## src/rtl/adder_pkg.sv

```systemverilog
// rtl/adder_pkg.sv - shared mode encodings and parameter checks for the pipelined adder
package adder_pkg;

    localparam logic MODE_ADD = 1'b0;
    localparam logic MODE_SUB = 1'b1;

    // Segments must be non-empty and tile the word exactly.
    function automatic bit seg_ok(input int width, input int stages);
        return (stages >= 1) && (width >= stages) && ((width % stages) == 0);
    endfunction

endpackage

```

## src/rtl/adder_seg.sv

```systemverilog
// rtl/adder_seg.sv - combinational ripple-carry segment of full-adder cells
module adder_seg #(
    parameter int SEG = 4
) (
    input  logic [SEG-1:0] a,
    input  logic [SEG-1:0] b,
    input  logic           ci,
    output logic [SEG-1:0] s,
    output logic           co,
    output logic           cm
);

    logic carry;

    // cm ends up as the carry into the segment MSB, needed for signed overflow.
    always_comb begin
        carry = ci;
        cm    = ci;
        s     = '0;
        for (int i = 0; i < SEG; i++) begin
            cm    = carry;
            s[i]  = a[i] ^ b[i] ^ carry;
            carry = (a[i] & b[i]) | (carry & (a[i] ^ b[i]));
        end
        co = carry;
    end

endmodule

```

## src/rtl/pipelined_adder_nb.sv

```systemverilog
// rtl/pipelined_adder_nb.sv - STAGES-deep carry-segmented adder/subtractor with valid/ready flow control
module pipelined_adder_nb
    import adder_pkg::*;
#(
    parameter int WIDTH  = 8,
    parameter int STAGES = 2
) (
    input  logic             clk,
    input  logic             rst,
    input  logic             in_valid,
    output logic             in_ready,
    input  logic [WIDTH-1:0] in_a,
    input  logic [WIDTH-1:0] in_b,
    input  logic             cin,
    input  logic             sub,
    output logic             out_valid,
    input  logic             out_ready,
    output logic [WIDTH-1:0] sum,
    output logic             cout,
    output logic             ovf
);

    localparam int SEG = WIDTH / STAGES;

    if (!seg_ok(WIDTH, STAGES)) begin : g_param_check
        $error("pipelined_adder_nb: WIDTH must be a multiple of STAGES and STAGES >= 1");
    end

    // Stage k register holds segments 0..k of the sum plus the carry leaving segment k.
    logic [STAGES-1:0] v_q;
    logic [WIDTH-1:0]  a_q [STAGES];
    logic [WIDTH-1:0]  b_q [STAGES];
    logic [WIDTH-1:0]  s_q [STAGES];
    logic [STAGES-1:0] c_q;
    logic [STAGES-1:0] sub_q;
    logic              cout_q;
    logic              ovf_q;

    logic [WIDTH-1:0]  a_in  [STAGES];
    logic [WIDTH-1:0]  b_in  [STAGES];
    logic [WIDTH-1:0]  s_in  [STAGES];
    logic [WIDTH-1:0]  s_nxt [STAGES];
    logic [STAGES-1:0] c_in;
    logic [STAGES-1:0] sub_in;
    logic [STAGES-1:0] v_in;
    logic [STAGES-1:0] c_nxt;
    logic [STAGES-1:0] cm_nxt;

    logic adv;

    assign out_valid = v_q[STAGES-1];
    assign adv       = ~out_valid | out_ready;
    assign in_ready  = adv;

    for (genvar k = 0; k < STAGES; k++) begin : g_stage
        logic [SEG-1:0] seg_s;
        logic [SEG-1:0] seg_b;
        logic           unused_ops;

        if (k == 0) begin : g_first
            assign a_in[k]   = in_a;
            assign b_in[k]   = in_b;
            assign s_in[k]   = '0;
            assign c_in[k]   = (sub == MODE_SUB) ? 1'b1 : cin;
            assign sub_in[k] = sub;
            assign v_in[k]   = in_valid;
        end else begin : g_next
            assign a_in[k]   = a_q[k-1];
            assign b_in[k]   = b_q[k-1];
            assign s_in[k]   = s_q[k-1];
            assign c_in[k]   = c_q[k-1];
            assign sub_in[k] = sub_q[k-1];
            assign v_in[k]   = v_q[k-1];
        end

        assign seg_b = b_in[k][k*SEG +: SEG] ^ {SEG{sub_in[k] == MODE_SUB}};

        adder_seg #(.SEG(SEG)) u_seg (
            .a  (a_in[k][k*SEG +: SEG]),
            .b  (seg_b),
            .ci (c_in[k]),
            .s  (seg_s),
            .co (c_nxt[k]),
            .cm (cm_nxt[k])
        );

        for (genvar j = 0; j < STAGES; j++) begin : g_slice
            assign s_nxt[k][j*SEG +: SEG] = (j == k) ? seg_s : s_in[k][j*SEG +: SEG];
        end

        // Already-consumed operand slices ride along but are never read again.
        assign unused_ops = ^{a_q[k], b_q[k], cm_nxt[k]};
    end

    always_ff @(posedge clk or posedge rst) begin
        if (rst) begin
            v_q    <= '0;
            c_q    <= '0;
            sub_q  <= '0;
            cout_q <= 1'b0;
            ovf_q  <= 1'b0;
            for (int k = 0; k < STAGES; k++) begin
                a_q[k] <= '0;
                b_q[k] <= '0;
                s_q[k] <= '0;
            end
        end else if (adv) begin
            v_q    <= v_in;
            c_q    <= c_nxt;
            sub_q  <= sub_in;
            cout_q <= c_nxt[STAGES-1];
            ovf_q  <= c_nxt[STAGES-1] ^ cm_nxt[STAGES-1];
            for (int k = 0; k < STAGES; k++) begin
                a_q[k] <= a_in[k];
                b_q[k] <= b_in[k];
                s_q[k] <= s_nxt[k];
            end
        end
    end

    assign sum  = s_q[STAGES-1];
    assign cout = cout_q;
    assign ovf  = ovf_q;

endmodule

```

## config.mk

```make
export PLATFORM = asap7
export DESIGN_NAME = pipelined_adder_nb
export DESIGN_NICKNAME = d
export VERILOG_FILES = /design/src/rtl/adder_pkg.sv /design/src/rtl/adder_seg.sv /design/src/rtl/pipelined_adder_nb.sv
export SDC_FILE = /design/constraint.sdc
export NUM_CORES = 1
export LEC_CHECK = 0
export BUFFER_PORTS_ARGS = -buffer_cell BUFx4_ASAP7_75t_R
export CELL_PAD_IN_SITES_DETAIL_PLACEMENT = 1
export CELL_PAD_IN_SITES_GLOBAL_PLACEMENT = 2
export CORE_MARGIN = 1
export CORE_UTILIZATION = 38
export CORNER = TC
export CTS_BUF_LIST = BUFx2_ASAP7_75t_R
export CTS_CLUSTER_DIAMETER = 10
export DETAILED_ROUTE_END_ITERATION = 10
export HOLD_SLACK_MARGIN = 6.0
export PLACE_DENSITY_LB_ADDON = 0.15
export SYNTH_ARGS = -nofsm -noshare
export SYNTH_HDL_FRONTEND = slang
export SYNTH_SLANG_ARGS = --single-unit
```

## constraint.sdc

```tcl
# times in ps, capacitances in fF
create_clock -name clk -period 390 [get_ports clk]
set_input_delay 39 -clock clk [delete_from_list [all_inputs] [get_ports clk]]
set_output_delay 39 -clock clk [all_outputs]
set_load 0.5 [all_outputs]
```

==> impl_metrics.toml, run 1 <==
[setup_path]
path_class = "reg2reg"
critPathRequiredTime_ps = 429
critPathMaxStageDelay_ps = 70
r2r_end = "sum[7]"
worst-r2r-cell-count = 7
cp.arrival_ps = 394
startpoint_type = "flop"
cpMaxStageDelayCell = "DFFASRHQNx1"
cp_cell_sequence = "XNOR2x2 -> FAx1 -> FAx1 -> FAx1 -> FAx1 -> NAND2x1 -> OA21x2"
rr_startpoint = "sub_q[0]"
regToRegSetupSlack_ps = 35
critical_path.max_fanout = 3
crit_path_end_kind = "flop"
critPathMostFrequentCell = "FAx1"

[timing]
setup_viol = 0
slew_headroom_pct = 29.2
finClkSkew_ps = 5.08
finalCritPeriodShare_pct = 91.0
post-route-min-period_ps = 355
finalSetupTns_ps = 0
hold_viol_final = 0
report.final.slew_viol_count = 0
max_freq_ghz = 2.82
worstMarginPinSlew_ps = 227
hold_ws_ps = 15.8
rsz0062_at_grt = "false"

[final_layout]
layout-drive-gt1-share_pct = 40.0
n_antenna_cell = 0
area_growth_pct = 33.9
final_cell_area_um2 = 26.0
regArea_um2 = 9.86
final_common_cell = "BUFx4"
fill_cells = 356
final_nets = 221
mostFrequentLayoutCells = "33 x BUFx4, 26 x DFFASRHQNx1, 26 x TIEHIx1"
multi_input_area_um2 = 8.15

[run]
drv_cap = 0

[floorplanning]
die_width_um = 9.15
io_pins = 34
die_y_um = 9.15
fp-row-count = 26
core-area_um2 = 49.7
initial_core_util_pct = 39.1
dieArea_um2 = 83.6

[place]
hpwl_um = 268
port_buffers = 33
dpl-instance-area_um2 = 25.0
place_congestion = 0.514

[cts]
insertion_delay_ps = 53
cts_buffers = 3
cts_resized = 0
post-cts-setup-buffers = 0
cts_tree = "done"
clk_path_buf_depth = 2
clockRootBuffer = "BUFx2"
clock-sinks = 26
path_clk_slew_ps = 44
h-tree-depth = 1

[power_and_ir_drop]
powerDensity_nw_per_um2 = 9900
p_leak_nw = 15.9
vdd_drop_max_uv = 1890

[routing]
wl_m4_um = 20
first_pass_iters = 3
m3WireLength_um = 171
postRouteWirelength_um = 351
vias = 1222
drc = 0
avgRoutedWirePerCell_um = 1.45
drtIter0Drc = 28
antenna_left = 0
viasPerCell = 5.05
drt-m2-wl_um = 133

[global_routing]
grt.total_usage_pct = 5.67
grt_pass1_wl_um = 607
grt_max_degree = 32
grt_pass1_vias = 1304
gr-total-overflow = 0

[yosys]
syn_area_per_cell_um2 = 0.159
syn_area_um2 = 19.4
synth_seq_cells = 26
synth_area_leaders = "DFFASRHQNx1 51%, FAx1 8.4%, AO21x1 5.4%"
syn-instance-count = 122
ys_warn_count = 1
ys_seq_area_share_pct = 50.8
ys_types = 20
synth_top_cell_area_share_pct = 50.8
yosysTopAreaCell = "DFFASRHQNx1"

[hold_path]
whs_path_depth = 2
whs_endpoint = "sub_q[0]"
hold_path_class = "in2reg"
hp-start = "sub"

[status]
status = "complete, no violations"
-- registers in the layout, summed over array words and instances, names as in the netlist --
register  flops
cout          1
ovf           1
s_in          4
b_in          4
a_in          4
v_q           2
sub_q         1
sum           8
c_q           1
-- layout make-up --
class,instances,area share [%]
Tie cell,26,4.38
Clock inverter,1,0.224
Timing Repair Buffer,44,16.2
Clock buffer,3,0.842
Sequential cell,26,37.9
Multi-Input combinational cell,71,31.4
Tap cell,52,5.84
Inverter,19,3.25
-- timing repair --
action                                 CTS  global route
setup endpoints to repair                0             0
hold buffers                             5             4
endpoints found under the hold margin    5             4
-- through the flow --
stage | utilization (%) | setup slack, ps | std cells | power [W]
after floorplan | - | 42.5 | 147 | 0.000190
after global placement | 50.4 | 49.4 | 229 | 0.000224
after detailed placement | 50.4 | 37.4 | 229 | 0.000226
after CTS | 51.7 | 33.9 | 238 | 0.000259
after global routing | 52.3 | 23.4 | 242 | 0.000268
final | 52.3 | 35.0 | 242 | 0.000257
-- per-layer routing --
layer	part of all wire (%)	up-vias	global-route usage [%]
M7	0	-	0
M6	0	0	0
M5	7.4	0	3.30
M4	5.7	28	1.92
M3	49	54	10.8
M2	38	677	11.9
M1	-	463	-
-- power by group --
part,internal (W),total (W),switching [W]
clock,0.00000873,0.0000337,0.0000250
combinational,0.0000649,0.000114,0.0000486
sequential,0.0000992,0.000110,0.0000107
total,0.000173,0.000257,0.0000843
-- cell usage after synthesis, drive strengths merged --
cell	count
DFFASRHQN	26
XOR2	5
BUF	5
AOI21	3
AO221	1
XNOR2	3
NAND2	11
AND2	7
TIEHI	1
OR2	1
OA21	9
AO21	12
FA	8
AND3	1
NOR3	1
NOR2	9
INV	19
-- worst max-delay path: cells and delay by family (launching register included) --
kind | cells | cell delay (ps)
flip-flops | 1 | 70
AO/OA/AOI/OAI | 1 | 25
AND/OR/NAND/NOR | 1 | 23
XOR/XNOR | 1 | 41
adder cells (fa/ha/maj) | 4 | 182
-- worst max-delay path by stage --
stage                   from     end
global placement     b_in[4]  sum[7]
detailed placement   b_in[4]  sum[7]
floorplan           sub_q[0]  sum[7]
finish              sub_q[0]  sum[7]
CTS                 sub_q[0]  sum[7]
global route        sub_q[0]  sum[7]
-- kinds of logic (layout without fill, tap and decap cells) --
family / count (synthesis) / after routing / synth area share, %
simple gates: 30 / 30 / 14.2
flops: 26 / 26 / 50.8
compound gates: 25 / 25 / 12.8
buf+inv: 24 / 67 / 6.99
fa+ha+maj: 8 / 8 / 8.41
xor+xnor: 8 / 8 / 6.61
other cells: 1 / 26 / 0.225
Note: power is estimated with default switching activity, not from simulation.
==> run 2, diff against run 1 <==
- CORE_UTILIZATION: 38 -> 34
- clock period: 390 -> 290 ps (I/O delays scaled with it)
==> impl_metrics.toml, run 2 (synthesis gave the netlist of run 1 again) <==
[cts]
h-tree-depth = 1
insertion_delay_ps = 50
cts_buffers = 3
clockRootBuffer = "BUFx2"
clk_path_buf_depth = 2
path_clk_slew_ps = 42
cts_tree = "done"
clock-sinks = 26

[final_layout]
layout-drive-gt1-share_pct = 42.6
multi_input_area_um2 = 8.15
regArea_um2 = 9.86
mostFrequentLayoutCells = "33 x BUFx4, 26 x DFFASRHQNx1, 26 x TIEHIx1"
final_nets = 229
final_common_cell = "BUFx4"
fill_cells = 366
area_growth_pct = 38.2
fin_cells = 251
largest_register_ffs = 8
n_antenna_cell = 0

[run]
drv_cap = 0

[floorplanning]
fp-row-count = 27
io_pins = 34
core-area_um2 = 54.7
initial_core_util_pct = 35.5
die_width_um = 9.55
die_y_um = 9.55
dieArea_um2 = 91.3

[timing]
finalSetupTns_ps = -59.1
max_freq_ghz = 3.02
report.final.slew_viol_count = 0
finClkSkew_ps = 5.15
hold_viol_final = 0
slew_headroom_pct = 31.8
setup_viol = 3
worstMarginPinSlew_ps = 218
rsz0062_at_grt = "true"
post-route-min-period_ps = 331
finalCritPeriodShare_pct = 114
final.setup.worst_slack_ps = -40.7
hold_ws_ps = 11.8

[place]
hpwl_um = 273
place_congestion = 0.490
dp_cells = 239
port_buffers = 33

[setup_path]
startpoint_type = "flop"
critPathMaxStageDelay_ps = 70
cp.buffers_inverters = 0
critical_path.max_fanout = 2
cpMaxStageDelayCell = "DFFASRHQNx1"
path_class = "reg2reg"
critPathRequiredTime_ps = 330
cp.arrival_ps = 370
critPathMostFrequentCell = "FAx1"
cp_cell_sequence = "XNOR2x2 -> FAx1 -> FAx1 -> FAx1 -> FAx1 -> NAND2x1 -> OA21x2"
crit_family = "adder cells"
crit_path_end_kind = "flop"

[global_routing]
grt.total_usage_pct = 5.21
grt_max_degree = 27
grt_pass1_wl_um = 588
grt_pass1_vias = 1321
gr-total-overflow = 0

[power_and_ir_drop]
vdd_drop_max_uv = 2300
p_leak_nw = 17.0
powerDensity_nw_per_um2 = 13000

[routing]
postRouteWirelength_um = 350
drtIter0Drc = 44
antenna_left = 0
viasPerCell = 4.93
drc = 0
vias = 1238
avgRoutedWirePerCell_um = 1.39
first_pass_iters = 2

[hold_path]
hold_path_class = "in2reg"

[status]
violations = "negative setup slack"
status = "finished with violations"
-- run 2: repair_timing --
action | in CTS | in global routing
endpoints found under the hold margin | 9 | 0
setup buffers | 0 | 1
pin swaps | 1 | 0
endpoints found under the setup margin | 3 | 3
hold buffers | 9 | 0
gates resized for setup | 1 | 0
-- run 2: stage by stage --
| step | setup slack, ps | util, % | power, W | area (um^2) |
|---|---|---|---|---|
| global route | -56.0 | 49.0 | 0.000365 | 26.8 |
| CTS | -42.5 | 49.0 | 0.000354 | 26.8 |
| finish | -40.7 | 49.0 | 0.000349 | 26.8 |
| floorplan | -57.5 | - | 0.000255 | 20.5 |
| detailed placement | -36.9 | 47.4 | 0.000312 | 25.9 |
| global placement | -28.7 | 47.4 | 0.000310 | 25.9 |
-- run 2: where the power goes --
part | internal [W] | leakage, nW | switching, W
clock | 0.0000109 | 0.205 | 0.0000299
sequential | 0.000133 | 4.68 | 0.0000142
combinational | 0.0000937 | 12.1 | 0.0000672
total | 0.000238 | 17.0 | 0.000111
-- run 2: worst register-to-register path, stage by stage, from the launching register on --
cell and delay (ps):
DFFASRHQNx1 70, XNOR2x2 42, FAx1 28, FAx1 33, FAx1 42, FAx1 61
NAND2x1 21, OA21x2 23
-- run 2: per-layer routing --
| layer | track usage, % | wire [um] | vias up |
|---|---|---|---|
| M1 | - | - | 478 |
| M2 | 11.4 | 141 | 674 |
| M3 | 10.2 | 168 | 63 |
| M4 | 1.84 | 26 | 23 |
| M5 | 2.02 | 14 | 0 |
| M6 | 0 | 0 | 0 |
| M7 | 0 | 0 | - |
-- run 2: final timing paths --
check,endpoint,start,cells past startpoint,slack [ps]
max,sum[7],b_in[4],7,-41
min,s_in[1],in_a[1],3,12
max reg2reg,sum[7],b_in[4],7,-41
min reg2reg,v_q[1],v_q[0],1,56
max in group asynchronous,s_in[2],rst,2,218
min in group asynchronous,sum[2],rst,2,36
-- run 2: final cells by class --
cell class                      instances  area share (%)
Clock buffer                            3           0.816
Tap cell                               54            5.87
Tie cell                               26            4.24
Inverter                               19            3.21
Sequential cell                        26            36.8
Multi-Input combinational cell         71            30.4
Timing Repair Buffer                   52            18.7
==> run 3, diff against run 2 <==
- SYNTH_HIERARCHICAL: not set -> 1
- SYNTH_MINIMUM_KEEP_SIZE: not set -> 0
==> impl_metrics.toml, run 3 <==
[status]
status = "finished with violations"
violations = "negative setup slack"

[final_layout]
mostFrequentLayoutCells = "31 x BUFx4, 27 x INVx1, 26 x DFFASRHQNx1, 26 x TIEHIx1, 24 x OA21x2"
final_nets = 250
largest_register_ffs = 8
layout-drive-gt1-share_pct = 56.6
final_core_util_pct = 45.8
final_common_cell = "BUFx4"
area_growth_pct = 29.4
n_antenna_cell = 0

[routing]
viasPerCell = 5.18
drc = 0
avgRoutedWirePerCell_um = 1.50
first_pass_iters = 3
postRouteWirelength_um = 415
vias = 1435
antenna_left = 0
drtIter0Drc = 12

[floorplanning]
dieArea_um2 = 101
core-area_um2 = 62.6
initial_core_util_pct = 35.4
die_y_um = 10.1
io_pins = 34
die_width_um = 10.1
fp-row-count = 29

[setup_path]
crit_path_end_kind = "flop"
startpoint_type = "flop"
critical_path.max_fanout = 2
critPathRequiredTime_ps = 328
cp.arrival_ps = 407
path_class = "reg2reg"

[yosys]
ys_warn_count = 34
syn-instance-count = 149
ys_types = 17
yosysTopAreaCell = "DFFASRHQNx1"
synth.most_common_cell = "INVx1"
synth_area_leaders = "DFFASRHQNx1 45%, OA21x2 11%, AO21x2 8.8%"
ys_seq_area_share_pct = 44.5
yosys.area_share.simple_pct = 1.84
synth_seq_cells = 26
syn_area_um2 = 22.1
synthArstFlopShare_pct = 100
synth-main-ff-cell = "DFFASRHQNx1"
synth_xor_area_share_pct = 6.52
synth_top_cell_area_share_pct = 44.5
synth_fa_ha_area_share_pct = 7.37
synth_common_cells = "27 x INVx1, 26 x DFFASRHQNx1, 24 x OA21x2, 19 x AO21x2, 17 x INVx3"
synth-compound-area-share_pct = 22.8
syn_area_per_cell_um2 = 0.149
synth_comb_area_leader = "compound AO/OA/AOI/OAI gates"

[cts]
cts_tree = "done"
clock-sinks = 26
cts_buffers = 3
clk_path_buf_depth = 2
insertion_delay_ps = 52
path_clk_slew_ps = 47
h-tree-depth = 1
clockRootBuffer = "BUFx2"

[hold_path]
hold_path_class = "in2async"

[timing]
max_freq_ghz = 2.71
slew_headroom_pct = 75.2
finClkSkew_ps = 4.79
final.setup.worst_slack_ps = -78.7
worstMarginPinSlew_ps = 79.3
report.final.slew_viol_count = 0
setup_viol = 4
finalCritPeriodShare_pct = 127
rsz0062_at_grt = "true"
post-route-min-period_ps = 369
hold_viol_final = 0

[global_routing]
grt_pass1_wl_um = 704
grt.total_usage_pct = 5.55
grt_pass1_vias = 1559
gr-total-overflow = 0
grt_max_degree = 27

[place]
hpwl_um = 313
port_buffers = 33
place_ws_ps = -73.3
place_congestion = 0.509

[power_and_ir_drop]
powerDensity_nw_per_um2 = 14000
p_leak_nw = 18.7
vdd_drop_max_uv = 2530

[run]
drv_cap = 0
run 3: cell count changes in the layout (fill, tap and decap cells not counted), moves of 7 or more:
cell | before | now
AO21x2 | 0 | 19
INVx3 | 0 | 18
OA21x2 | 9 | 24
AO21x1 | 12 | 1
INVx1 | 17 | 27
NAND2x1 | 11 | 1
NOR2x1 | 8 | 0
AND2x2 | 7 | 0
run 3: repair_timing:
item | CTS | global route
endpoints found under the setup margin | 5 | 5
gates cloned | 0 | 0
hold buffers | 0 | 5
resized for setup | 2 | 0
pin swaps | 7 | 5
setup buffers | 1 | 0
hold endpoints to repair | 0 | 5
run 3: stage by stage:
| stage | area [um^2] | TNS [ps] | instances | power [W] | hold WS, ps |
|---|---|---|---|---|---|
| after floorplan | 23.2 | -224 | 174 | 0.000307 | 48.5 |
| after global placement | 27.9 | -249 | 267 | 0.000356 | 55.8 |
| after detailed placement | 27.9 | -298 | 267 | 0.000358 | 56.4 |
| after CTS | 28.3 | -223 | 272 | 0.000405 | 6.55 |
| after global routing | 28.7 | -250 | 277 | 0.000419 | 6.13 |
| final | 28.7 | -209 | 277 | 0.000401 | 7.19 |
run 3: layout make-up:
cell class | count | area [um^2]
tie cells | 26 | 1.14
clock inverters | 1 | 0.0729
repair buffers | 49 | 4.72
flip-flops and latches | 26 | 9.86
fillers | 417 | 33.9
multi-input cells | 70 | 8.54
inverters | 44 | 2.42
well taps | 58 | 1.69
clock buffers | 3 | 0.219
run 3: cell families after synthesis:
kind of cell             after synthesis
adder cells (fa/ha/maj)                8
other                                  1
AND/OR/NAND/NOR                        4
flip-flops                            26
XOR/XNOR                               9
AO/OA/AOI/OAI                         49
buffers and inverters                 52
run 3: final timing paths:
kind / startpoint / endpoint / slack (ps) / cells past startpoint
worst max-delay path: b_in[4] / sum[7] / -79 / 11
worst min-delay path: rst / v_q[1] / 7 / 3
worst max register to register: b_in[4] / sum[7] / -79 / 11
worst min register to register: v_q[0] / v_q[1] / 54 / 1
max in group asynchronous: rst / sub_q[0] / 257 / 3
min in group clk: in_a[4] / a_in[4] / 10 / 3
run 3: metal layers:
layer / routed length (um) / vias up / track usage (%)
M3: 221 / 59 / 11.9
M5: 25 / 0 / 2.54
M6: 0 / 0 / 0
M7: 0 / - / 0
M2: 147 / 806 / 11.0
M4: 21 / 29 / 1.50
M1: - / 541 / -
run 3: worst max-delay path: stages, from the launching register on:
cell and delay (ps):
DFFASRHQNx1 72, XOR2x2 36, FAx1 32, INVx3 12
FAx1 31, INVx3 12, FAx1 31, INVx3 15
FAx1 62, INVx3 13, OA21x2 22, AO21x2 16
run 3: power breakdown:
part	switching (W)	internal (W)
Sequential	0.0000134	0.000132
Clock	0.0000342	0.0000123
Combinational	0.0000881	0.000121
Total	0.000136	0.000265
